The PDK used here is ASAP7 with modified .lib files: the timing, capacitance and power values were changed, while the .lef, .gds and wire RC files are unchanged. All results below are for the modified .lib, and differ from what the original PDK gives.

`src/rtl/wb_arbiter.sv`:
```
// Writeback bus arbiter: one result buffer per functional unit,
// round-robin grant of one result per cycle, flushed entries dropped.
module wb_arbiter #(
  parameter int NUM_REQ    = 4,
  parameter int IQ_SIZE    = 16,
  parameter int IQ_ADDR_W  = 4,
  parameter int REG_ADDR_W = 5,
  parameter int DATA_W     = 32
) (
  input  logic                          clk,
  input  logic                          rst,
  input  logic [NUM_REQ-1:0]            req_valid,
  output logic [NUM_REQ-1:0]            req_ready,
  input  logic [NUM_REQ*IQ_ADDR_W-1:0]  req_iqpos,
  input  logic [NUM_REQ-1:0]            req_use_rd,
  input  logic [NUM_REQ*REG_ADDR_W-1:0] req_rd,
  input  logic [NUM_REQ*DATA_W-1:0]     req_data,
  input  logic                          flush_valid,
  input  logic [IQ_SIZE-1:0]            flush_mask,
  output logic                          wb_valid,
  output logic [IQ_ADDR_W-1:0]          wb_iqpos,
  output logic                          wb_use_rd,
  output logic [REG_ADDR_W-1:0]         wb_rd,
  output logic [DATA_W-1:0]             wb_data,
  output logic [NUM_REQ-1:0]            wb_src
);

  localparam int PTR_W = (NUM_REQ > 1) ? $clog2(NUM_REQ) : 1;

  logic [NUM_REQ-1:0]                 full_q, full_d;
  logic [NUM_REQ-1:0][IQ_ADDR_W-1:0]  iqpos_q, iqpos_d;
  logic [NUM_REQ-1:0]                 use_rd_q, use_rd_d;
  logic [NUM_REQ-1:0][REG_ADDR_W-1:0] rd_q, rd_d;
  logic [NUM_REQ-1:0][DATA_W-1:0]     data_q, data_d;
  logic [PTR_W-1:0]                   rr_ptr_q, rr_ptr_d;

  logic                  wb_valid_q, wb_valid_d;
  logic [IQ_ADDR_W-1:0]  wb_iqpos_q, wb_iqpos_d;
  logic                  wb_use_rd_q, wb_use_rd_d;
  logic [REG_ADDR_W-1:0] wb_rd_q, wb_rd_d;
  logic [DATA_W-1:0]     wb_data_q, wb_data_d;
  logic [NUM_REQ-1:0]    wb_src_q, wb_src_d;

  logic [NUM_REQ-1:0] buf_kill;
  logic [NUM_REQ-1:0] in_kill;
  logic [NUM_REQ-1:0] eligible;
  logic [NUM_REQ-1:0] grant;
  logic [PTR_W-1:0]   gnt_idx;
  logic               gnt_any;

  always_comb begin
    buf_kill = '0;
    in_kill  = '0;
    eligible = '0;
    for (int i = 0; i < NUM_REQ; i++) begin
      buf_kill[i] = flush_valid & flush_mask[iqpos_q[i]];
      in_kill[i]  = flush_valid &
        flush_mask[req_iqpos[i*IQ_ADDR_W +: IQ_ADDR_W]];
      eligible[i] = full_q[i] & ~buf_kill[i];
    end
  end

  // Search starts at rr_ptr and wraps; first eligible wins.
  always_comb begin
    int idx;
    logic [PTR_W-1:0] idx_w;
    grant   = '0;
    gnt_idx = '0;
    gnt_any = 1'b0;
    for (int k = 0; k < NUM_REQ; k++) begin
      idx = int'(rr_ptr_q) + k;
      if (idx >= NUM_REQ) idx = idx - NUM_REQ;
      idx_w = PTR_W'(idx);
      if (!gnt_any && eligible[idx_w]) begin
        gnt_any       = 1'b1;
        gnt_idx       = idx_w;
        grant[idx_w]  = 1'b1;
      end
    end
  end

  assign req_ready = ~full_q | grant;

  always_comb begin
    rr_ptr_d = rr_ptr_q;
    if (gnt_any) begin
      if (gnt_idx == PTR_W'(NUM_REQ - 1)) rr_ptr_d = '0;
      else rr_ptr_d = gnt_idx + PTR_W'(1);
    end
  end

  // Grant and accept on the same unit reloads the buffer with no bubble.
  always_comb begin
    full_d   = full_q;
    iqpos_d  = iqpos_q;
    use_rd_d = use_rd_q;
    rd_d     = rd_q;
    data_d   = data_q;
    for (int i = 0; i < NUM_REQ; i++) begin
      if (grant[i] | buf_kill[i]) full_d[i] = 1'b0;
      if (req_valid[i] & req_ready[i] & ~in_kill[i]) begin
        full_d[i]   = 1'b1;
        iqpos_d[i]  = req_iqpos[i*IQ_ADDR_W +: IQ_ADDR_W];
        use_rd_d[i] = req_use_rd[i];
        rd_d[i]     = req_rd[i*REG_ADDR_W +: REG_ADDR_W];
        data_d[i]   = req_data[i*DATA_W +: DATA_W];
      end
    end
  end

  always_comb begin
    wb_valid_d  = gnt_any;
    wb_iqpos_d  = wb_iqpos_q;
    wb_use_rd_d = wb_use_rd_q;
    wb_rd_d     = wb_rd_q;
    wb_data_d   = wb_data_q;
    wb_src_d    = wb_src_q;
    if (gnt_any) begin
      wb_iqpos_d  = iqpos_q[gnt_idx];
      wb_use_rd_d = use_rd_q[gnt_idx];
      wb_rd_d     = rd_q[gnt_idx];
      wb_data_d   = data_q[gnt_idx];
      wb_src_d    = grant;
    end
  end

  always_ff @(posedge clk) begin
    if (rst) begin
      full_q      <= '0;
      iqpos_q     <= '0;
      use_rd_q    <= '0;
      rd_q        <= '0;
      data_q      <= '0;
      rr_ptr_q    <= '0;
      wb_valid_q  <= 1'b0;
      wb_iqpos_q  <= '0;
      wb_use_rd_q <= 1'b0;
      wb_rd_q     <= '0;
      wb_data_q   <= '0;
      wb_src_q    <= '0;
    end else begin
      full_q      <= full_d;
      iqpos_q     <= iqpos_d;
      use_rd_q    <= use_rd_d;
      rd_q        <= rd_d;
      data_q      <= data_d;
      rr_ptr_q    <= rr_ptr_d;
      wb_valid_q  <= wb_valid_d;
      wb_iqpos_q  <= wb_iqpos_d;
      wb_use_rd_q <= wb_use_rd_d;
      wb_rd_q     <= wb_rd_d;
      wb_data_q   <= wb_data_d;
      wb_src_q    <= wb_src_d;
    end
  end

  assign wb_valid  = wb_valid_q;
  assign wb_iqpos  = wb_iqpos_q;
  assign wb_use_rd = wb_use_rd_q;
  assign wb_rd     = wb_rd_q;
  assign wb_data   = wb_data_q;
  assign wb_src    = wb_src_q;

endmodule

```
`config.mk`:
```
export PLATFORM = asap7
export DESIGN_NAME = wb_arbiter
export DESIGN_NICKNAME = d
export VERILOG_FILES = /design/src/rtl/wb_arbiter.sv
export SDC_FILE = /design/constraint.sdc
export NUM_CORES = 1
export LEC_CHECK = 0
export ABC_AREA = 1
export BC_NLDM_LIB_FILES = /design/modified/asap7sc7p5t_AO_RVT_FF_nldm_211120.lib /design/modified/asap7sc7p5t_INVBUF_RVT_FF_nldm_220122.lib /design/modified/asap7sc7p5t_OA_RVT_FF_nldm_211120.lib /design/modified/asap7sc7p5t_SIMPLE_RVT_FF_nldm_211120.lib /design/modified/asap7sc7p5t_SEQ_RVT_FF_nldm_220123.lib
export BUFFER_PORTS_ARGS = -buffer_cell BUFx4_ASAP7_75t_R
export CAP_MARGIN = 20
export CORE_UTILIZATION = 48
export CORNER = BC
export DETAILED_ROUTE_END_ITERATION = 10
export PLACE_DENSITY = 0.76
export SLEW_MARGIN = 20
export SYNTH_ARGS = -nofsm -noshare
export SYNTH_HDL_FRONTEND = slang
export SYNTH_SLANG_ARGS = --single-unit
```
`constraint.sdc`:
```
# times in ps, capacitances in fF
create_clock -name clk -period 786 [get_ports clk]
set_clock_uncertainty 10 [all_clocks]
set_input_delay 157.2 -clock clk [delete_from_list [all_inputs] [get_ports clk]]
set_output_delay 157.2 -clock clk [all_outputs]
set_load 10 [all_outputs]
```
`asap7_excerpts/config.mk`:
```
# Some lines of asap7/config.mk
# A value set with ?= is a default, which the design's own settings replace.
export DONT_USE_CELLS          = *x1p*_ASAP7* *xp*_ASAP7*
export DONT_USE_CELLS          += SDF* ICG*
export IO_PLACER_H             ?= M4
export IO_PLACER_V             ?= M5
export MIN_ROUTING_LAYER       ?= M2
export MIN_CLK_ROUTING_LAYER   ?= M4
export MAX_ROUTING_LAYER       ?= M7
```
`asap7_excerpts/tech.lef`:
```
# Some lines of asap7/lef/asap7_tech_1x_201209.lef
LAYER M2
  TYPE ROUTING ;
  DIRECTION HORIZONTAL ;
  WIDTH 0.018 ;
  PITCH 0.045 0.036 ;
END M2
LAYER M3
  TYPE ROUTING ;
  DIRECTION VERTICAL ;
  PITCH 0.036 ;
  WIDTH 0.018 ;
END M3
LAYER M4
  TYPE ROUTING ;
  DIRECTION HORIZONTAL ;
  PITCH 0.048 ;
  WIDTH 0.024 ;
END M4
LAYER M5
  TYPE ROUTING ;
  DIRECTION VERTICAL ;
  PITCH 0.048 ;
  WIDTH 0.024 ;
END M5
LAYER M6
  TYPE ROUTING ;
  DIRECTION HORIZONTAL ;
  PITCH 0.064 ;
  WIDTH 0.032 ;
END M6
LAYER M7
  TYPE ROUTING ;
  DIRECTION VERTICAL ;
  PITCH 0.064 ;
  WIDTH 0.032 ;
  TYPE ROUTING ;
  DIRECTION VERTICAL ;
END M7
# Some lines of asap7/lef/asap7sc7p5t_28_R_1x_220121a.lef
SITE asap7sc7p5t
  CLASS CORE ;
  SIZE 0.054 BY 0.270 ;
END asap7sc7p5t
```
`asap7_excerpts/setRC.tcl`:
```
# Some lines of asap7/setRC.tcl
# kohm/um and fF/um, for estimates until the routed wires are extracted.
set_layer_rc -layer M2 -resistance 4.62311E-02 -capacitance 1.84542E-01
set_layer_rc -layer M3 -resistance 3.63251E-02 -capacitance 1.53955E-01
set_layer_rc -layer M4 -resistance 2.03083E-02 -capacitance 1.89434E-01
set_layer_rc -layer M5 -resistance 1.93005E-02 -capacitance 1.71593E-01
set_layer_rc -layer M6 -resistance 1.18619E-02 -capacitance 1.76146E-01
set_layer_rc -layer M7 -resistance 1.25311E-02 -capacitance 1.47030E-01
set_wire_rc -signal -resistance 3.23151E-02 -capacitance 1.73323E-01
set_wire_rc -clock -resistance 5.13971E-02 -capacitance 1.44549E-01
```
`asap7_excerpts/modified/cells.lib`:
```
/* modified .lib (not the original values) */
/* An excerpt, not the whole library; the values are the modified ones that the flow read. Cells:
   for some kinds of gate, the type with the most total area after synthesis (run 1). It also covers
   part of the worst setup path after layout (run 1). Some of that path's arcs have their delay
   table, with only the index points near the path's slews and loads. Where several tables fit an
   arc's edges, the slowest sets its delay; tables that set no delay on this path are left out.
   Further tables are examples, with their first few index points only. All files have the units and
   conditions of the first. Everything else is left out. */
/* /design/modified/asap7sc7p5t_AO_RVT_FF_nldm_211120.lib (modified) */
library (asap7sc7p5t_AO_RVT_FF_nldm_211120) {
  delay_model : table_lookup;
  capacitive_load_unit (1,ff);
  leakage_power_unit : "1pW";
  time_unit : "1ps";
  voltage_unit : "1V";
  nom_voltage : 0.77;
  lu_table_template (delay_template_7x7_x1) {
    variable_1 : input_net_transition;
    variable_2 : total_output_net_capacitance;
  }
  power_lut_template (power_template_7x7_x1) {
    variable_1 : input_transition_time;
    variable_2 : total_output_net_capacitance;
  }
  cell (AOI21x1_ASAP7_75t_R) {
    area : 0.11664;
    leakage_power () {
      value : 158.353;
    }
    pin (Y) {
      direction : output;
      function : "(!A1 * !B) + (!A2 * !B)";
      timing () {
        related_pin : "A2";
        timing_sense : negative_unate;
        timing_type : combinational;
        cell_rise (delay_template_7x7_x1) {
          index_1 ("10, 20");
          index_2 ("2.88, 5.76");
          values ( \
            "15.0788, 22.7521", \
            "17.601, 25.3502" \
          );
        }
      }
      internal_power () {
        related_pin : "B";
        when : "(!A1 * !A2)";
        rise_power (power_template_7x7_x1) {
          index_1 ("5, 10, 20");
          index_2 ("0.36, 0.72, 1.44");
          values ( \
            "0.63336, 0.642685, 0.652376", \
            "0.622701, 0.627875, 0.637001", \
            "0.630979, 0.63283, 0.63615" \
          );
        }
      }
    }
    pin (A1) {
      direction : input;
      capacitance : 0.843057;
    }
    pin (A2) {
      direction : input;
      capacitance : 0.741044;
    }
    pin (B) {
      direction : input;
      capacitance : 0.844302;
    }
  }
}
/* /design/modified/asap7sc7p5t_INVBUF_RVT_FF_nldm_220122.lib (modified) */
library (asap7sc7p5t_INVBUF_RVT_FF_nldm_211120) {
  lu_table_template (delay_template_7x7_x1) {
    variable_1 : input_net_transition;
    variable_2 : total_output_net_capacitance;
  }
  cell (BUFx2_ASAP7_75t_R) {
    area : 0.0729;
    leakage_power () {
      value : 136.556;
    }
    pin (Y) {
      direction : output;
      function : "A";
    }
    pin (A) {
      direction : input;
      capacitance : 0.421241;
    }
  }
  cell (BUFx4_ASAP7_75t_R) {
    area : 0.10206;
    pin (Y) {
      direction : output;
      function : "A";
      timing () {
        related_pin : "A";
        timing_sense : positive_unate;
        timing_type : combinational;
        cell_rise (delay_template_7x7_x1) {
          index_1 ("5, 10, 20, 40, 80, 160");
          index_2 ("2.88, 5.76, 11.52, 23.04");
          values ( \
            "21.889, 25.1431, 30.6308, 40.5272", \
            "23.7813, 27.1134, 32.6506, 42.5231", \
            "27.5835, 30.8105, 36.2824, 46.1764", \
            "33.9017, 37.1807, 42.7024, 52.5905", \
            "42.4259, 45.888, 51.5628, 61.6312", \
            "53.221, 57.0182, 62.986, 73.0914" \
          );
        }
      }
    }
    pin (A) {
      direction : input;
      capacitance : 0.424835;
    }
  }
  cell (INVx1_ASAP7_75t_R) {
    area : 0.04374;
    leakage_power () {
      value : 88.7161;
    }
    pin (Y) {
      direction : output;
      function : "!A";
      timing () {
        related_pin : "A";
        timing_sense : negative_unate;
        timing_type : combinational;
        cell_rise (delay_template_7x7_x1) {
          index_1 ("5, 10, 20");
          index_2 ("0.72, 1.44");
          values ( \
            "5.97175, 8.24243", \
            "7.67116, 10.176", \
            "10.0762, 13.4033" \
          );
        }
      }
    }
    pin (A) {
      direction : input;
      capacitance : 0.642693;
    }
  }
}
/* /design/modified/asap7sc7p5t_OA_RVT_FF_nldm_211120.lib (modified) */
library (asap7sc7p5t_OA_RVT_FF_nldm_211120) {
  lu_table_template (delay_template_7x7_x1) {
    variable_1 : input_net_transition;
    variable_2 : total_output_net_capacitance;
  }
  power_lut_template (power_template_7x7_x1) {
    variable_1 : input_transition_time;
    variable_2 : total_output_net_capacitance;
  }
  cell (OAI21x1_ASAP7_75t_R) {
    area : 0.11664;
    leakage_power () {
      value : 220.695;
    }
    pin (Y) {
      direction : output;
      function : "(!A1 * !A2) + (!B)";
      timing () {
        related_pin : "B";
        timing_sense : negative_unate;
        timing_type : combinational;
        when : "(!A1 * A2)";
        cell_rise (delay_template_7x7_x1) {
          index_1 ("10, 20");
          index_2 ("1.44, 2.88");
          values ( \
            "5.44968, 7.11631", \
            "7.1511, 9.32863" \
          );
        }
      }
      internal_power () {
        related_pin : "B";
        when : "(!A1 * A2)";
        rise_power (power_template_7x7_x1) {
          index_1 ("5, 10");
          index_2 ("0.72, 1.44, 2.88");
          values ( \
            "0.793546, 0.80889, 0.830231", \
            "0.775163, 0.784422, 0.803985" \
          );
        }
      }
    }
    pin (A1) {
      direction : input;
      capacitance : 0.867447;
    }
    pin (A2) {
      direction : input;
      capacitance : 0.755244;
    }
    pin (B) {
      direction : input;
      capacitance : 0.965223;
    }
  }
}
/* /design/modified/asap7sc7p5t_SIMPLE_RVT_FF_nldm_211120.lib (modified) */
library (asap7sc7p5t_SIMPLE_RVT_FF_nldm_250407) {
  lu_table_template (delay_template_7x7) {
    variable_1 : input_net_transition;
    variable_2 : total_output_net_capacitance;
  }
  cell (AND2x2_ASAP7_75t_R) {
    area : 0.08748;
    cell_leakage_power : 226.646;
    leakage_power () {
      value : 226.646;
    }
    pin (Y) {
      direction : output;
      function : "(A * B)";
      timing () {
        related_pin : "A";
        timing_sense : positive_unate;
        timing_type : combinational;
        cell_rise (delay_template_7x7) {
          index_1 ("5, 10, 20");
          index_2 ("1.44, 2.88, 5.76");
          values ( \
            "17.885, 20.9474, 26.2301", \
            "19.0787, 22.1382, 27.414", \
            "21.2092, 24.285, 29.5763" \
          );
        }
      }
    }
    pin (A) {
      direction : input;
      capacitance : 0.492008;
    }
    pin (B) {
      direction : input;
      capacitance : 0.502;
    }
  }
  cell (NAND2x1_ASAP7_75t_R) {
    area : 0.08748;
    cell_leakage_power : 98.5808;
    leakage_power () {
      value : 98.5808;
    }
    pin (Y) {
      direction : output;
      function : "(!A) + (!B)";
    }
    pin (A) {
      direction : input;
      capacitance : 0.873974;
    }
    pin (B) {
      direction : input;
      capacitance : 0.875246;
    }
  }
  cell (NAND2x2_ASAP7_75t_R) {
    area : 0.1458;
    pin (Y) {
      direction : output;
      function : "(!A) + (!B)";
      timing () {
        related_pin : "B";
        timing_sense : negative_unate;
        timing_type : combinational;
        cell_rise (delay_template_7x7) {
          index_1 ("10, 20");
          index_2 ("46.08, 92.16");
          values ( \
            "62.2592, 118.237", \
            "65.4595, 121.491" \
          );
        }
      }
    }
    pin (A) {
      direction : input;
      capacitance : 1.70026;
    }
    pin (B) {
      direction : input;
      capacitance : 1.79963;
    }
  }
  cell (NOR2x1_ASAP7_75t_R) {
    area : 0.08748;
    cell_leakage_power : 121.563;
    leakage_power () {
      value : 121.563;
    }
    pin (Y) {
      direction : output;
      function : "(!A * !B)";
      timing () {
        related_pin : "A";
        timing_sense : negative_unate;
        timing_type : combinational;
        cell_rise (delay_template_7x7) {
          index_1 ("5, 10, 20, 40");
          index_2 ("0.72, 1.44");
          values ( \
            "6.58985, 8.42458", \
            "7.77353, 9.66682", \
            "9.29849, 11.5558", \
            "11.3479, 14.1253" \
          );
        }
      }
    }
    pin (A) {
      direction : input;
      capacitance : 0.81708;
    }
    pin (B) {
      direction : input;
      capacitance : 0.828143;
    }
  }
  cell (OR2x2_ASAP7_75t_R) {
    area : 0.08748;
    cell_leakage_power : 218.938;
    leakage_power () {
      value : 218.938;
    }
    pin (Y) {
      direction : output;
      function : "(A) + (B)";
      timing () {
        related_pin : "A";
        timing_sense : positive_unate;
        timing_type : combinational;
        cell_rise (delay_template_7x7) {
          index_1 ("5, 10");
          index_2 ("1.44, 2.88, 5.76");
          values ( \
            "12.7125, 14.8087, 18.5041", \
            "14.1015, 16.1923, 19.8945" \
          );
        }
      }
    }
    pin (A) {
      direction : input;
      capacitance : 0.401883;
    }
    pin (B) {
      direction : input;
      capacitance : 0.400429;
    }
  }
}
/* /design/modified/asap7sc7p5t_SEQ_RVT_FF_nldm_220123.lib (modified) */
library (asap7sc7p5t_SEQ_RVT_FF_nldm_220123) {
  lu_table_template (delay_template_7x7) {
    variable_1 : input_net_transition;
    variable_2 : total_output_net_capacitance;
  }
  power_lut_template (passive_power_template_7x1) {
    variable_1 : input_transition_time;
  }
  cell (DFFHQNx1_ASAP7_75t_R) {
    area : 0.2916;
    leakage_power () {
      value : 314.959;
    }
    pin (QN) {
      direction : output;
      function : "IQN";
      timing () {
        related_pin : "CLK";
        timing_sense : non_unate;
        timing_type : rising_edge;
        cell_rise (delay_template_7x7) {
          index_1 ("5, 10");
          index_2 ("0.72, 1.44");
          values ( \
            "22.2782, 24.4769", \
            "23.3163, 25.4887" \
          );
        }
      }
    }
    pin (CLK) {
      direction : input;
      capacitance : 0.51157;
      internal_power () {
        when : "(!D * !QN)";
        fall_power (passive_power_template_7x1) {
          index_1 ("5, 10, 20");
          values ( \
            "1.45988, 1.44809, 1.4376" \
          );
        }
      }
    }
    pin (D) {
      direction : input;
      capacitance : 0.608923;
    }
    ff (IQN,IQNN) {
      clocked_on : "CLK";
      next_state : "!D";
    }
  }
}
```
Results with the modified .lib:
---- Word-level counts from Yosys, hierarchy flattened ----
Index checks and enable logic that the tools add are counted.
operators by class
  add/sub/neg operators ................... 8
  reduce and logical (&&, ||, !) cells .... 14
  bitwise logic cells ..................... 37
  eq/ne operators ......................... 1
  multiplexer cells ....................... 65
  order comparisons ....................... 21
operators by type and width
  kind                                                                           number
  32-bit binary-select mux with 2-bit select                                     1
  4-bit by 5-bit less-than comparator with 1-bit output (second input constant)  8
  1-bit binary-select mux with 4-bit select                                      8
  32-bit two-way mux                                                             1
  1-bit two-way mux                                                              29
  1-bit bitwise AND                                                              20
  4-bit two-way mux                                                              5
  2-bit two-way mux                                                              9
  4-bit OR                                                                       4
  2-bit by 3-bit less-than comparator with 1-bit output (second input constant)  5
  1-bit binary-select mux with 2-bit select                                      5
  5-bit binary-select mux with 2-bit select                                      1
  3-bit >= comparator (second input constant)                                    3
  4-bit binary-select mux with 2-bit select                                      1
  1-bit demux with 2-bit select                                                  4
  2-bit by 1-bit >= comparator with 1-bit output (second input constant)         4
  1-bit NOT                                                                      8
  2-bit nonzero test                                                             4
  2-bit by 1-bit subtractor with 2-bit output (second input constant)            4
  1-bit logical AND                                                              7
  2-bit by 2-bit adder with 3-bit output (second input constant)                 2
  5-bit two-way mux                                                              1
  4-bit NOT                                                                      1
  1-bit OR                                                                       4
  other kinds (5)                                                                7
word-level totals
  output and inout port bits .............. 51
  bits in registers ....................... 221
  bits of input ports ..................... 191

---- Depth between registers and ports, before layout ----
Gate-level depths: netlist (run 1).
  depth after elaboration ................. 21
  gate-level depth with buffers ........... 20
  mapped depth without buffers ............ 18

---- Worst setup path before layout (run 1) ----
Ideal clock, no wire load.
  path type ............................... input-to-output
  start point ............................. input flush_mask[0]
  end point ............................... output req_ready[3]
  arrival ................................. 359.2 ps
  stages on the path ...................... 14
  setup slack ............................. 259.6 ps
  buffers on the path ..................... 2
  required time ........................... 618.8 ps
  path through ............................ BUFx2 NOR2x1 OAI21x1 NOR2x1 NOR2x1 OAI21x1 AOI21x1 OAI21x1 NAND2x1 INVx1 OAI21x1 AOI22x1 NAND3x1 BUFx3
between the ends
  longest elaborated chain between the ends .. 18
  elaborated cells between the ends (all ways) .. 45
RTL lines
  element                                    RTL line  text
  start, declared                            19        input logic [IQ_SIZE-1:0] flush_mask,
  1-bit binary-select mux with 4-bit select  56        buf_kill[i] = flush_valid & flush_mask[iqpos_q[i]];
  1-bit two-way mux (implied by the code)    56
  1-bit bitwise AND                          56
  1-bit NOT                                  59        eligible[i] = full_q[i] & ~buf_kill[i];
  1-bit bitwise AND                          59
  1-bit binary-select mux with 2-bit select  74        if (!gnt_any && eligible[idx_w]) begin
  1-bit two-way mux (implied by the code)    74
  1-bit two-way mux                          74
  [2 not listed]                             n/a
  1-bit two-way mux                          74
  1-bit zero test                            74
  1-bit logical AND                          74
  1-bit two-way mux                          74
  1-bit zero test                            74
  1-bit logical AND                          74
  4-bit two-way mux *                        74
  4-bit OR *                                 82        assign req_ready = ~full_q | grant;
  end, declared                              13        output logic [NUM_REQ-1:0] req_ready,
Every way passes the cells marked *; elsewhere a longest branch is shown, timed or not. The select of a mux whose other input is x is not followed.

---- Final worst setup path (run 1) ----
  start point ............................. input flush_mask[12]
  end point ............................... output req_ready[0]
The elaborated chain is that of the path after synthesis.

---- Use of the excerpt's cells after synthesis (run 1) ----
instances and area
  library cell                   number  area (sq um)
  DFFHQNx1                       221     64.444
  OAI21x1                        344     40.124
  AOI21x1                        226     26.361
  NOR2x1                         299     26.157
  INVx1                          246     10.760
  BUFx2                          76      5.540
  NAND2x1                        31      2.712
  NAND2x2                        3       0.437
  AND2x2                         3       0.262
  OR2x2                          2       0.175
  BUFx4                          1       0.102
  types not in the excerpt (22)  299     35.619
  total                          1,751   212.693

---- Worst setup path after layout (run 1), arc by arc ----
Extracted parasitics: loads include the wires, and delays are computed at the effective capacitance, not at the whole load.
start of the path
  path type ............................... input-to-output
  input arrival ........................... 157.2 ps
arcs
  library cell  pins   transitions  wire delay to the input (ps)  input slew (ps)  fanout  load capacitance (fF)  cell delay (ps)
  BUFx4         A->Y   rise->rise   0.1                           0.2              8       7.82                   24.7
  NOR2x1        A->Y   rise->fall   1.8                           22.2             1       1.05                   11.7
  OAI21x1       A2->Y  fall->rise   0.1                           12.3             1       0.87                   7.4
  NOR2x1        B->Y   rise->fall   0.0                           9.4              1       1.42                   8.4
  NOR2x1        A->Y   fall->rise   0.2                           11.4             1       1.03                   8.8
  OAI21x1       A2->Y  rise->fall   0.2                           9.9              4       3.77                   10.1
  AOI21x1       A2->Y  fall->rise   0.5                           17.9             4       4.71                   21.9
  NOR2x2        B->Y   rise->fall   0.2                           43.3             2       2.74                   14.0
  NOR2x2        A->Y   fall->rise   0.1                           17.5             2       2.67                   10.6
  NAND2x2       A->Y   rise->fall   0.4                           14.0             4       3.96                   9.0
  NOR2x2        B->Y   fall->rise   0.2                           16.1             6       5.73                   14.5
  NAND2x1       B->Y   rise->fall   0.2                           21.1             2       2.05                   10.7
  OAI21x1       B->Y   fall->rise   0.2                           14.4             1       1.73                   6.5
  NOR2x2        B->Y   rise->fall   0.1                           14.2             2       3.22                   10.1
  NAND2x2       B->Y   fall->rise   0.3                           13.2             43      47.08                  59.0
  BUFx4         A->Y   rise->rise   6.8                           148.3            1       10.23                  59.5
at the end point
  arrival ................................. 456.5 ps
  required time ........................... 618.8 ps
  setup slack ............................. 162.3 ps

Results with the modified .lib:
==> run_results.csv, run 1 <==
group,metric,value,unit
grt,grt_max_degree,81,
timing,relSlewSlack,0.329,
logic_synthesis,yosysTopAreaCellShare,0.303,
floorplan,die_w,23.1,um
grt,grt_pass1_wl,8.21,mm
logic_synthesis,synth_top_area_cell,"DFFHQNx1",
grt,grt_overflow,0,
worst_setup_path,crit_path_max_fanout,43,
clock_tree,path_clk_slew,12,ps
final_layout,stdcell_area,242,um^2
run,cap_violations,0,
logic_synthesis,netlist_area,213,um^2
floorplan,initial_core_util,0.487,
clock_tree,root_buffer,"BUFx4",
logic_synthesis,syn_nets,1942,
logic_synthesis,ys_async_sr_fraction,0,
worst_setup_path,criticalPathCategory,"in -> out",
clock_tree,cts_sinks,221,
logic_synthesis,synth.avg_cell_area,0.121,um^2
drt,via_per_inst,7.56,
placement,portBuffers,241,
timing,fin_ws,162,ps
worst_setup_path,end_kind,"output pin",
worst_setup_path,arrival,456,ps
logic_synthesis,synth_flop_cell,"DFFHQNx1",
drt,dr.pass1.iters,4,
timing,fin_tns_setup,0,ps
timing,grt_setup_unrepaired,"false",
timing,fin_crit,624,ps
drt,wl,5.38,mm
worst_setup_path,regToRegSetupSlack,412,ps
timing,max_freq,1600,MHz
hold_path,hold_class,"reg -> reg",
drt,post-route-drc-count,0,
floorplan,die_area,531,um^2
run_status,status,"completed",
final_layout,fin_nets,2102,
power,ir_drop,0.00714,V
placement,placed_area,233,um^2
logic_synthesis,synth_cell_types,33,
power,p_per_area,15100,nW/um^2
worst_setup_path,cp-start-kind,"input port",
logic_synthesis,synth_seq_cells,221,
timing,final-setup-viol-count,0,
final_layout,drive_above_1_share,0.223,
worst_setup_path,cp.required,619,ps
grt,grt_pass1_vias,15100,
drt,wl_per_cell,2.59,um
logic_synthesis,synth-seq-area-share,0.303,
clock_tree,clockBufferDepth,3,
logic_synthesis,yosysMostFrequentCell,"OAI21x1",
final_layout,n_antenna_cell,0,
drt,initialDrtViolationCount,159,
logic_synthesis,synth-warning-count,1,
logic_synthesis,ys_top_cells_by_area,"DFFHQNx1 (30%), OAI21x1 (19%), AOI21x1 (12%)",
grt,grt_use_total,0.122,
floorplan,dieHeight,23.1,um
clock_tree,hold_buffers,0,
drt,drtAntennaViolNets,0,
clock_tree,post-cts-setup-buffers,0,
floorplan,io_pins,242,
clock_tree,clock_latency,82,ps
placement,place.gp.congestion,0.583,
logic_synthesis,netlist_top_cells_count,"OAI21x1 (344), NOR2x1 (299), INVx1 (246)",
placement,place_hpwl,3.78,mm
final_layout,synthToLayoutAreaGrowth,13.6,%
placement,place_ws,167,ps
timing,finalCritPeriodShare,0.794,
timing,tightest_slew,215,ps
timing,finalMaxSlewViolations,0,
clock_tree,ctsResizeCount,0,
power,leakage,0.276,uW
clock_tree,cts_htree_levels,2,
clock_tree,cts_tree,"built",
drt,vias,15700,
floorplan,rows,77,
timing,finalHoldViolCount,0,
clock_tree,cts_buffers,35,
floorplan,core,437,um^2
logic_synthesis,syn_inst,1751,
## routing by layer
layer	part of all wire	wire length, um	up-vias	track usage
M1	-	-	5987	-
M2	0.36	1920	8518	0.272
M3	0.49	2620	1013	0.252
M4	0.11	605	223	0.0352
M5	0.044	237	0	0.0354
M6	0	0	0	0
M7	0	0	-	0
## worst paths after layout
| path | start | to | cells after the start |
|---|---|---|---|
| min | data_q[49]$_SDFFE_PP0P_ | wb_data[17]$_SDFFE_PP0P_ | 3 |
| max | flush_mask[12] | req_ready[0] | 16 |
| max reg2reg | iqpos_q[12]$_SDFFE_PP0P_ | wb_data[24]$_SDFFE_PP0P_ | 16 |
| min reg2reg | data_q[49]$_SDFFE_PP0P_ | wb_data[17]$_SDFFE_PP0P_ | 3 |
## registers in the layout (all words and copies together) (netlist names)
signal     count
wb_rd          5
use_rd_q       4
full_q         4
wb_iqpos       4
wb_src         4
rd_q          20
wb_data       32
wb_valid       1
rr_ptr_q       2
wb_use_rd      1
data_q       128
iqpos_q       16
## cells by family after synthesis
| group | Yosys count | share of synthesized area |
|---|---|---|
| compound gates | 729 | 0.396 |
| simple gates | 402 | 0.184 |
| buf+inv | 399 | 0.117 |
| flops | 221 | 0.303 |
## report_power, final
group	total, uW	switching [uW]	internal, uW
clock network	550	152	398
registers	1220	62.8	1160
logic	1870	877	990
total	3640	1090	2550
## critical path, stage by stage
cell and delay [ps]:
BUFx4 25, NOR2x1 12, OAI21x1 7, NOR2x1 8, NOR2x1 9, OAI21x1 10, AOI21x1 22, NOR2x2 14
NOR2x2 11, NAND2x2 9, NOR2x2 14, NAND2x1 11, OAI21x1 7, NOR2x2 10, NAND2x2 59, BUFx4 59
## per-stage QoR
| step | hold WS [ps] | utilization | total power, uW | instances |
|---|---|---|---|---|
| floorplan | 23.6 | - | 2820 | 1751 |
| global placement | 24.3 | 0.526 | 3100 | 2016 |
| detailed placement | 24.8 | 0.534 | 3100 | 2028 |
| CTS | 20.4 | 0.553 | 3630 | 2081 |
| global route | 21.8 | 0.553 | 3720 | 2081 |
| finish | 21.7 | 0.553 | 3640 | 2081 |
## layout by cell type (no fill, tap or decap), types with 31 or more instances in the layout
cell type	synthesis	final
BUFx4	1	246
NAND2x1	31	31
OAI22x1	45	45
BUFx8	0	32
OAI21x1	344	344
INVx1	246	245
NOR2x2	59	59
NOR2x1	299	299
DFFHQNx1	221	221
AO21x1	75	75
AOI21x1	226	226
## cell type report
type                            count  area (um^2)
Tap cell                          154         4.49
Multi-Input combinational cell   1131          123
Sequential cell                   221         64.4
Fill cell                        2251          195
Inverter                          258         11.7
Clock buffer                       53         8.33
Timing Repair Buffer              264         29.3
Power figures use the tool's default switching activity.
==> run 2: changes to the inputs <==
--- a/config.mk
+++ b/config.mk
@@ -5,14 +5,14 @@
 export SDC_FILE = /design/constraint.sdc
 export NUM_CORES = 1
 export LEC_CHECK = 0
-export ABC_AREA = 1
+export ABC_AREA = 0
 export BC_NLDM_LIB_FILES = /design/modified/asap7sc7p5t_AO_RVT_FF_nldm_211120.lib /design/modified/asap7sc7p5t_INVBUF_RVT_FF_nldm_220122.lib /design/modified/asap7sc7p5t_OA_RVT_FF_nldm_211120.lib /design/modified/asap7sc7p5t_SIMPLE_RVT_FF_nldm_211120.lib /design/modified/asap7sc7p5t_SEQ_RVT_FF_nldm_220123.lib
 export BUFFER_PORTS_ARGS = -buffer_cell BUFx4_ASAP7_75t_R
 export CAP_MARGIN = 20
 export CORE_UTILIZATION = 48
 export CORNER = BC
 export DETAILED_ROUTE_END_ITERATION = 10
-export PLACE_DENSITY = 0.76
+export PLACE_DENSITY = 0.8
 export SLEW_MARGIN = 20
 export SYNTH_ARGS = -nofsm -noshare
 export SYNTH_HDL_FRONTEND = slang
==> constraint.sdc (replaced) <==
# times in ps, capacitances in fF
create_clock -name clk -period 565 [get_ports clk]
set_clock_uncertainty 10 [all_clocks]
set_input_delay 113 -clock clk [delete_from_list [all_inputs] [get_ports clk]]
set_output_delay 113 -clock clk [all_outputs]
set_load 10 [all_outputs]
Results with the modified .lib:
==> run 2 against run 1 <==
Against the previous run:
- sequential power grew 24%
- design area shrank 16%
- register-to-register slack lost 210 ps
- global-route usage shrank 0.57 points
- sequential cell count is the same
- clock power grew 77%
- critical path type is now reg -> out
==> run_results.csv, run 2 <==
group,metric,value,unit
floorplan,initial_core_util,0.486,
drt,wl_per_cell,2.65,um
timing,fin_crit,465,ps
grt,grt_max_degree,85,
final_layout,regMostFlops,"data_q",
timing,finalHoldViolCount,0,
floorplan,rows,72,
timing,final-setup-viol-count,0,
floorplan,die_w,21.6,um
timing,finalCritPeriodShare,0.823,
clock_tree,clockBufferDepth,3,
power,leakage,0.245,uW
placement,place_hpwl,3.00,mm
final_layout,synthToLayoutAreaGrowth,9.46,%
run_status,status,"completed",
timing,finalMaxSlewViolations,0,
final_layout,instances_no_fill,1708,
hold_path,min_path_cells,2,
logic_synthesis,synth.avg_cell_area,0.119,um^2
floorplan,die_area,468,um^2
final_layout,final_cell_mix,"AO21x1 (247), BUFx4 (246), DFFHQNx1 (221)",
placement,place.gp.congestion,0.570,
power,p_sw,653,uW
timing,tightest_slew,190,ps
power,p_clk_frac,0.280,
logic_synthesis,synth-warning-count,1,
worst_setup_path,worstRegToRegCells,11,
timing,fin_tns_setup,0,ps
timing,max_freq,2150,MHz
power,combPwrFrac,0.284,
logic_synthesis,ys_top_cells_by_area,"DFFHQNx1 (35%), OA211x2 (13%), AO21x1 (12%)",
run,cap_violations,0,
drt,drtAntennaViolNets,0,
clock_tree,cts_buffers,36,
placement,place_ws,107,ps
placement,dp.cells,1649,
clock_tree,post-cts-setup-buffers,0,
final_layout,seq_area,64.4,um^2
logic_synthesis,syn_nets,1743,
logic_synthesis,synth-seq-area-share,0.348,
logic_synthesis,synth_seq_cells,221,
drt,wl,4.53,mm
logic_synthesis,syn_inst,1552,
final_layout,drive_above_1_share,0.380,
logic_synthesis,synth_cell_types,34,
worst_setup_path,crit_chain,"NOR2x1 > AO21x1 > AO32x1 > OR4x1 > AO21x1 > AND2x2 > NOR2x1 > OA21x2 > OR2x2 > BUFx4",
worst_setup_path,cp-start-kind,"flop",
clock_tree,hold_buffers,0,
logic_synthesis,netlist_top_cells_count,"AO21x1 (247), BUFx2 (238), DFFHQNx1 (221)",
power,ir_drop,0.00437,V
hold_path,hold_class,"reg -> reg",
final_layout,n_antenna_cell,0,
final_layout,layout_commonest_cell,"AO21x1",
timing,grt_setup_unrepaired,"false",
logic_synthesis,ys_async_sr_fraction,0,
logic_synthesis,yosysTopAreaCellShare,0.348,
grt,grt_use_total,0.116,
logic_synthesis,synth_flop_cell,"DFFHQNx1",
grt,grt_pass1_wl,6.90,mm
clock_tree,cts_tree,"built",
worst_setup_path,cp.required,442,ps
final_layout,fin_nets,1734,
worst_setup_path,critical-path-max-stage-delay,48,ps
drt,dr.pass1.iters,4,
clock_tree,root_buffer,"BUFx4",
logic_synthesis,synth_top_area_cell,"DFFHQNx1",
power,p_per_area,17100,nW/um^2
floorplan,dieHeight,21.6,um
power,internal-power,2820,uW
clock_tree,path_clk_slew,13,ps
final_layout,nFillCells,1916,
drt,vias,13600,
drt,via_per_inst,7.98,
grt,grt_pass1_vias,12900,
worst_setup_path,arrival,342,ps
final_layout,multiInputGateArea,89.5,um^2
logic_synthesis,netlist_area,185,um^2
drt,initialDrtViolationCount,324,
clock_tree,cts_sinks,221,
grt,grt_overflow,0,
power,seq_power_share,0.436,
worst_setup_path,cpMaxStageDelayCell,"DFFHQNx1",
clock_tree,clock_latency,87,ps
floorplan,io_pins,242,
timing,relSlewSlack,0.406,
power,p_sw_frac,0.188,
placement,portBuffers,241,
floorplan,core,381,um^2
clock_tree,cts_htree_levels,2,
worst_setup_path,crit_path_max_fanout,18,
logic_synthesis,yosysMostFrequentCell,"AO21x1",
power,total_power,3480,uW
final_layout,largest_reg_flops,128,
timing,timing.hold.ws,24.2,ps
worst_setup_path,end_kind,"output pin",
timing,fin_ws,100,ps
clock_tree,ctsResizeCount,0,
worst_setup_path,criticalPathCategory,"reg -> out",
drt,post-route-drc-count,0,
[run 2: cell count changes in the layout (fill, tap and decap cells not counted), moves of 45 or more]
cell | before | now
OAI22x1 | 45 | 0
INVx1 | 245 | 163
AND3x1 | 1 | 96
AOI21x1 | 226 | 8
AO21x1 | 75 | 247
OA211x2 | 7 | 207
OAI21x1 | 344 | 6
NOR2x1 | 299 | 18
NAND2x1 | 31 | 133
NOR2x2 | 59 | 1
AOI221x1 | 0 | 45
[run 2: critical path: cells and delay by family (launching register included)]
kind	cells	cell delay [ps]
buf+inv	1	29
simple gates	5	91
compound gates	4	82
flops	1	48
[run 2: final timing paths]
check,from,endpoint,slack [ps]
max,iqpos_q[0]$_SDFFE_PP0P_,req_ready[2],100
min reg2reg,wb_src[1]$_SDFFE_PP0P_,wb_src[1]$_SDFFE_PP0P_,24
min,wb_src[1]$_SDFFE_PP0P_,wb_src[1]$_SDFFE_PP0P_,24
max reg2reg,iqpos_q[8]$_SDFFE_PP0P_,data_q[99]$_SDFFE_PP0P_,202
[run 2: metrics by stage]
stage                     utilization  instance area, um^2
after CTS                       0.532                  203
after global routing            0.532                  203
after detailed placement        0.503                  192
final                           0.532                  203
after global placement          0.503                  192
after floorplan                     -                  185
[run 2: metal layers]
metal,vias up,GRT usage,routed length (um)
M7,-,0,0
M6,0,0,0
M5,0,0.0322,194
M4,194,0.0408,576
M3,991,0.234,2150
M2,7260,0.261,1610
M1,5190,-,-
[run 2: area by class of cell]
type	count	share of cell area
Multi-Input combinational cell	862	0.442
Sequential cell	221	0.318
Timing Repair Buffer	258	0.131
Clock buffer	58	0.0533
Inverter	164	0.0355
Tap cell	144	0.0207
Clock inverter	1	0.000288
[run 2: power by group through the flow]
stage / Clock [uW] / Sequential, uW / Combinational (uW)
global route: 999 / 1520 / 1020
global placement: 0 / 1550 / 978
CTS: 978 / 1510 / 986
finish: 973 / 1510 / 988
detailed placement: 0 / 1550 / 984
floorplan: 0 / 1530 / 891
[run 2: cells by family after synthesis]
| kind of cell | synth area share |
|---|---|
| AOI/OAI and AO/OA | 0.334 |
| adders and majority gates | 0.000709 |
| buffers and inverters | 0.169 |
| DFF | 0.348 |
| and+or+nand+nor | 0.149 |
==> run 3: changes to the inputs <==
==> constraint.sdc (replaced) <==
# times in ps, capacitances in fF
create_clock -name clk -period 410 [get_ports clk]
set_clock_uncertainty 10 [all_clocks]
set_input_delay 82 -clock clk [delete_from_list [all_inputs] [get_ports clk]]
set_output_delay 82 -clock clk [all_outputs]
set_load 10 [all_outputs]
Results with the modified .lib:
==> run 3 against run 2 <==
Against the previous run:
- hold slack got worse by 12 ps
- clock power increased by 13%
- die area is the same
- core utilization increased by 0.30 points
- critical path depth unchanged
- highest routed layer unchanged
- largest power group unchanged
- non-clock buffer count increased by 27
- register-to-register slack worse by 130 ps
==> run_results.csv, run 3 (synthesis gave the netlist of run 2 again) <==
group,metric,value,unit
run_status,status,"completed",
hold_path,hold_class,"in -> reg",
drt,via_per_inst,7.99,
floorplan,core,381,um^2
floorplan,dieHeight,21.6,um
grt,use_m2,0.263,
final_layout,regMostFlops,"data_q",
timing,finalCritPeriodShare,0.974,
drt,wl,4.53,mm
clock_tree,root_buffer,"BUFx4",
timing,finalMaxSlewViolations,0,
drt,dr.pass1.iters,4,
grt,grt_use_total,0.115,
clock_tree,clock_latency,86,ps
grt,grt_pass1_wl,6.76,mm
timing,max_freq,2500,MHz
final_layout,fin_nets,1760,
placement,portBuffers,241,
timing,finalHoldViolCount,0,
drt,vias,13800,
power,total_power,4580,uW
drt,initialDrtViolationCount,338,
timing,final-setup-viol-count,0,
grt,use_m3,0.233,
power,ir_drop,0.00600,V
power,p_sw_frac,0.197,
final_layout,stdcell_area,204,um^2
worst_setup_path,cp.required,318,ps
final_layout,layout_commonest_cell,"AO21x1",
final_layout,final_util,0.535,
clock_tree,clockBufferDepth,3,
floorplan,die_w,21.6,um
worst_setup_path,cp-start-kind,"flop",
drt,post-route-drc-count,0,
floorplan,initial_core_util,0.486,
clock_tree,cts_htree_levels,2,
worst_setup_path,criticalPathCategory,"reg -> out",
worst_setup_path,end_kind,"output pin",
drt,wl_per_cell,2.61,um
grt,use_m4,0.0314,
clock_tree,cts_buffers,35,
timing,fin_crit,399,ps
clock_tree,cts_sinks,221,
worst_setup_path,critical-path-max-stage-delay,36,ps
power,internal-power,3680,uW
power,seq_power_share,0.456,
grt,grt-busiest-layer,"M2",
final_layout,drive_above_1_share,0.395,
floorplan,io_pins,242,
floorplan,rows,72,
power,leakage,0.248,uW
timing,grt_setup_unrepaired,"true",
power,combPwrFrac,0.304,
grt,grt_max_degree,108,
final_layout,nFillCells,1860,
worst_setup_path,arrival,307,ps
floorplan,die_area,468,um^2
placement,placed_area,194,um^2
power,p_per_area,22400,nW/um^2
grt,grt_overflow,0,
worst_setup_path,path_common_cell,"NOR2x1",
clock_tree,cts_tree,"built",
clock_tree,path_clk_slew,14,ps
placement,place.gp.congestion,0.567,
final_layout,synthToLayoutAreaGrowth,10.1,%
timing,tightest_slew,178,ps
run,cap_violations,0,
timing,timing.hold.ws,12.7,ps
grt,grt_pass1_vias,12800,
worst_setup_path,worstRegToRegCells,12,
power,p_clk_frac,0.240,
placement,place_hpwl,3.15,mm
worst_setup_path,crit_chain,"NOR2x1 > AO21x1 > AO32x1 > OR4x2 > AO21x2 > AND2x2 > NOR2x1 > OA21x2 > OR2x2 > BUFx6f",
drt,drtAntennaViolNets,0,
power,p_sw,900,uW
final_layout,final_cell_mix,"AO21x1 (245), BUFx4 (243), DFFHQNx1 (218)",
final_layout,n_antenna_cell,0,
worst_setup_path,crit_path_max_fanout,9,
timing,relSlewSlack,0.445,
final_layout,largest_reg_flops,128,
worst_setup_path,cpMaxStageDelayCell,"DFFHQNx2",
hold_path,min_path_cells,2,
[run 3: cell types whose count changed in the layout (fill, tap and decap cells not counted), moves of 4 or more]
| cell | previous run | this run |
|---|---|---|
| BUFx3 | 10 | 29 |
| BUFx6f | 7 | 15 |
| INVx2 | 2 | 6 |
| BUFx12 | 6 | 1 |
[run 3: power by group through the flow]
stage	clock network, uW	registers [uW]	logic, uW
final	1100	2090	1390
after global placement	0	2130	1370
after detailed placement	0	2140	1370
after global routing	1130	2090	1430
after floorplan	0	2110	1230
after CTS	1100	2090	1380
[run 3: cell type report]
cell class	count	area [um^2]	area share
tap	144	4.20	0.0206
timing repair buffer	285	29.5	0.145
inverter	164	7.22	0.0354
multi-input combinational	862	89.6	0.440
clock inverter	4	0.277	0.00136
sequential	221	64.5	0.316
clock buffer	52	8.50	0.0417
[run 3: layer usage]
layer	up-vias	routed length [um]
M7	-	0
M6	0	0
M5	0	181
M4	185	514
M3	1023	2150
M2	7387	1680
M1	5240	-
[run 3: critical path, delay by kind of cell, from the launching register on]
kind            cells  cell delay [ps]
compound gates      4               77
buf+inv             1               18
simple gates        5               85
flops               1               36
[run 3: worst paths after layout]
| kind | startpoint | to | slack [ps] |
|---|---|---|---|
| min | req_rd[4] | rd_q[4]$_SDFFE_PP0P_ | 13 |
| min reg2reg | wb_src[1]$_SDFFE_PP0P_ | wb_src[1]$_SDFFE_PP0P_ | 25 |
| max | iqpos_q[0]$_SDFFE_PP0P_ | req_ready[2] | 11 |
| max reg2reg | iqpos_q[0]$_SDFFE_PP0P_ | wb_data[27]$_SDFFE_PP0P_ | 69 |
[run 3: repair_timing]
item,in CTS,in global routing
endpoints found under the setup margin,4,4
endpoints found under the hold margin,0,0
setup buffers,7,3
hold buffers,0,0
resized for setup,8,8
pin swaps,2,3
[run 3: per-stage QoR]
step | TNS, ps | setup slack [ps] | instances
6_report | 0 | 10.7 | 1732
5_1_grt | -1.95 | -1.95 | 1732
4_1_cts | 0 | 0.444 | 1729
3_5_place_dp | 0 | 12.7 | 1666
3_3_place_gp | 0 | 16.7 | 1666
2_1_floorplan | 0 | 32.2 | 1552
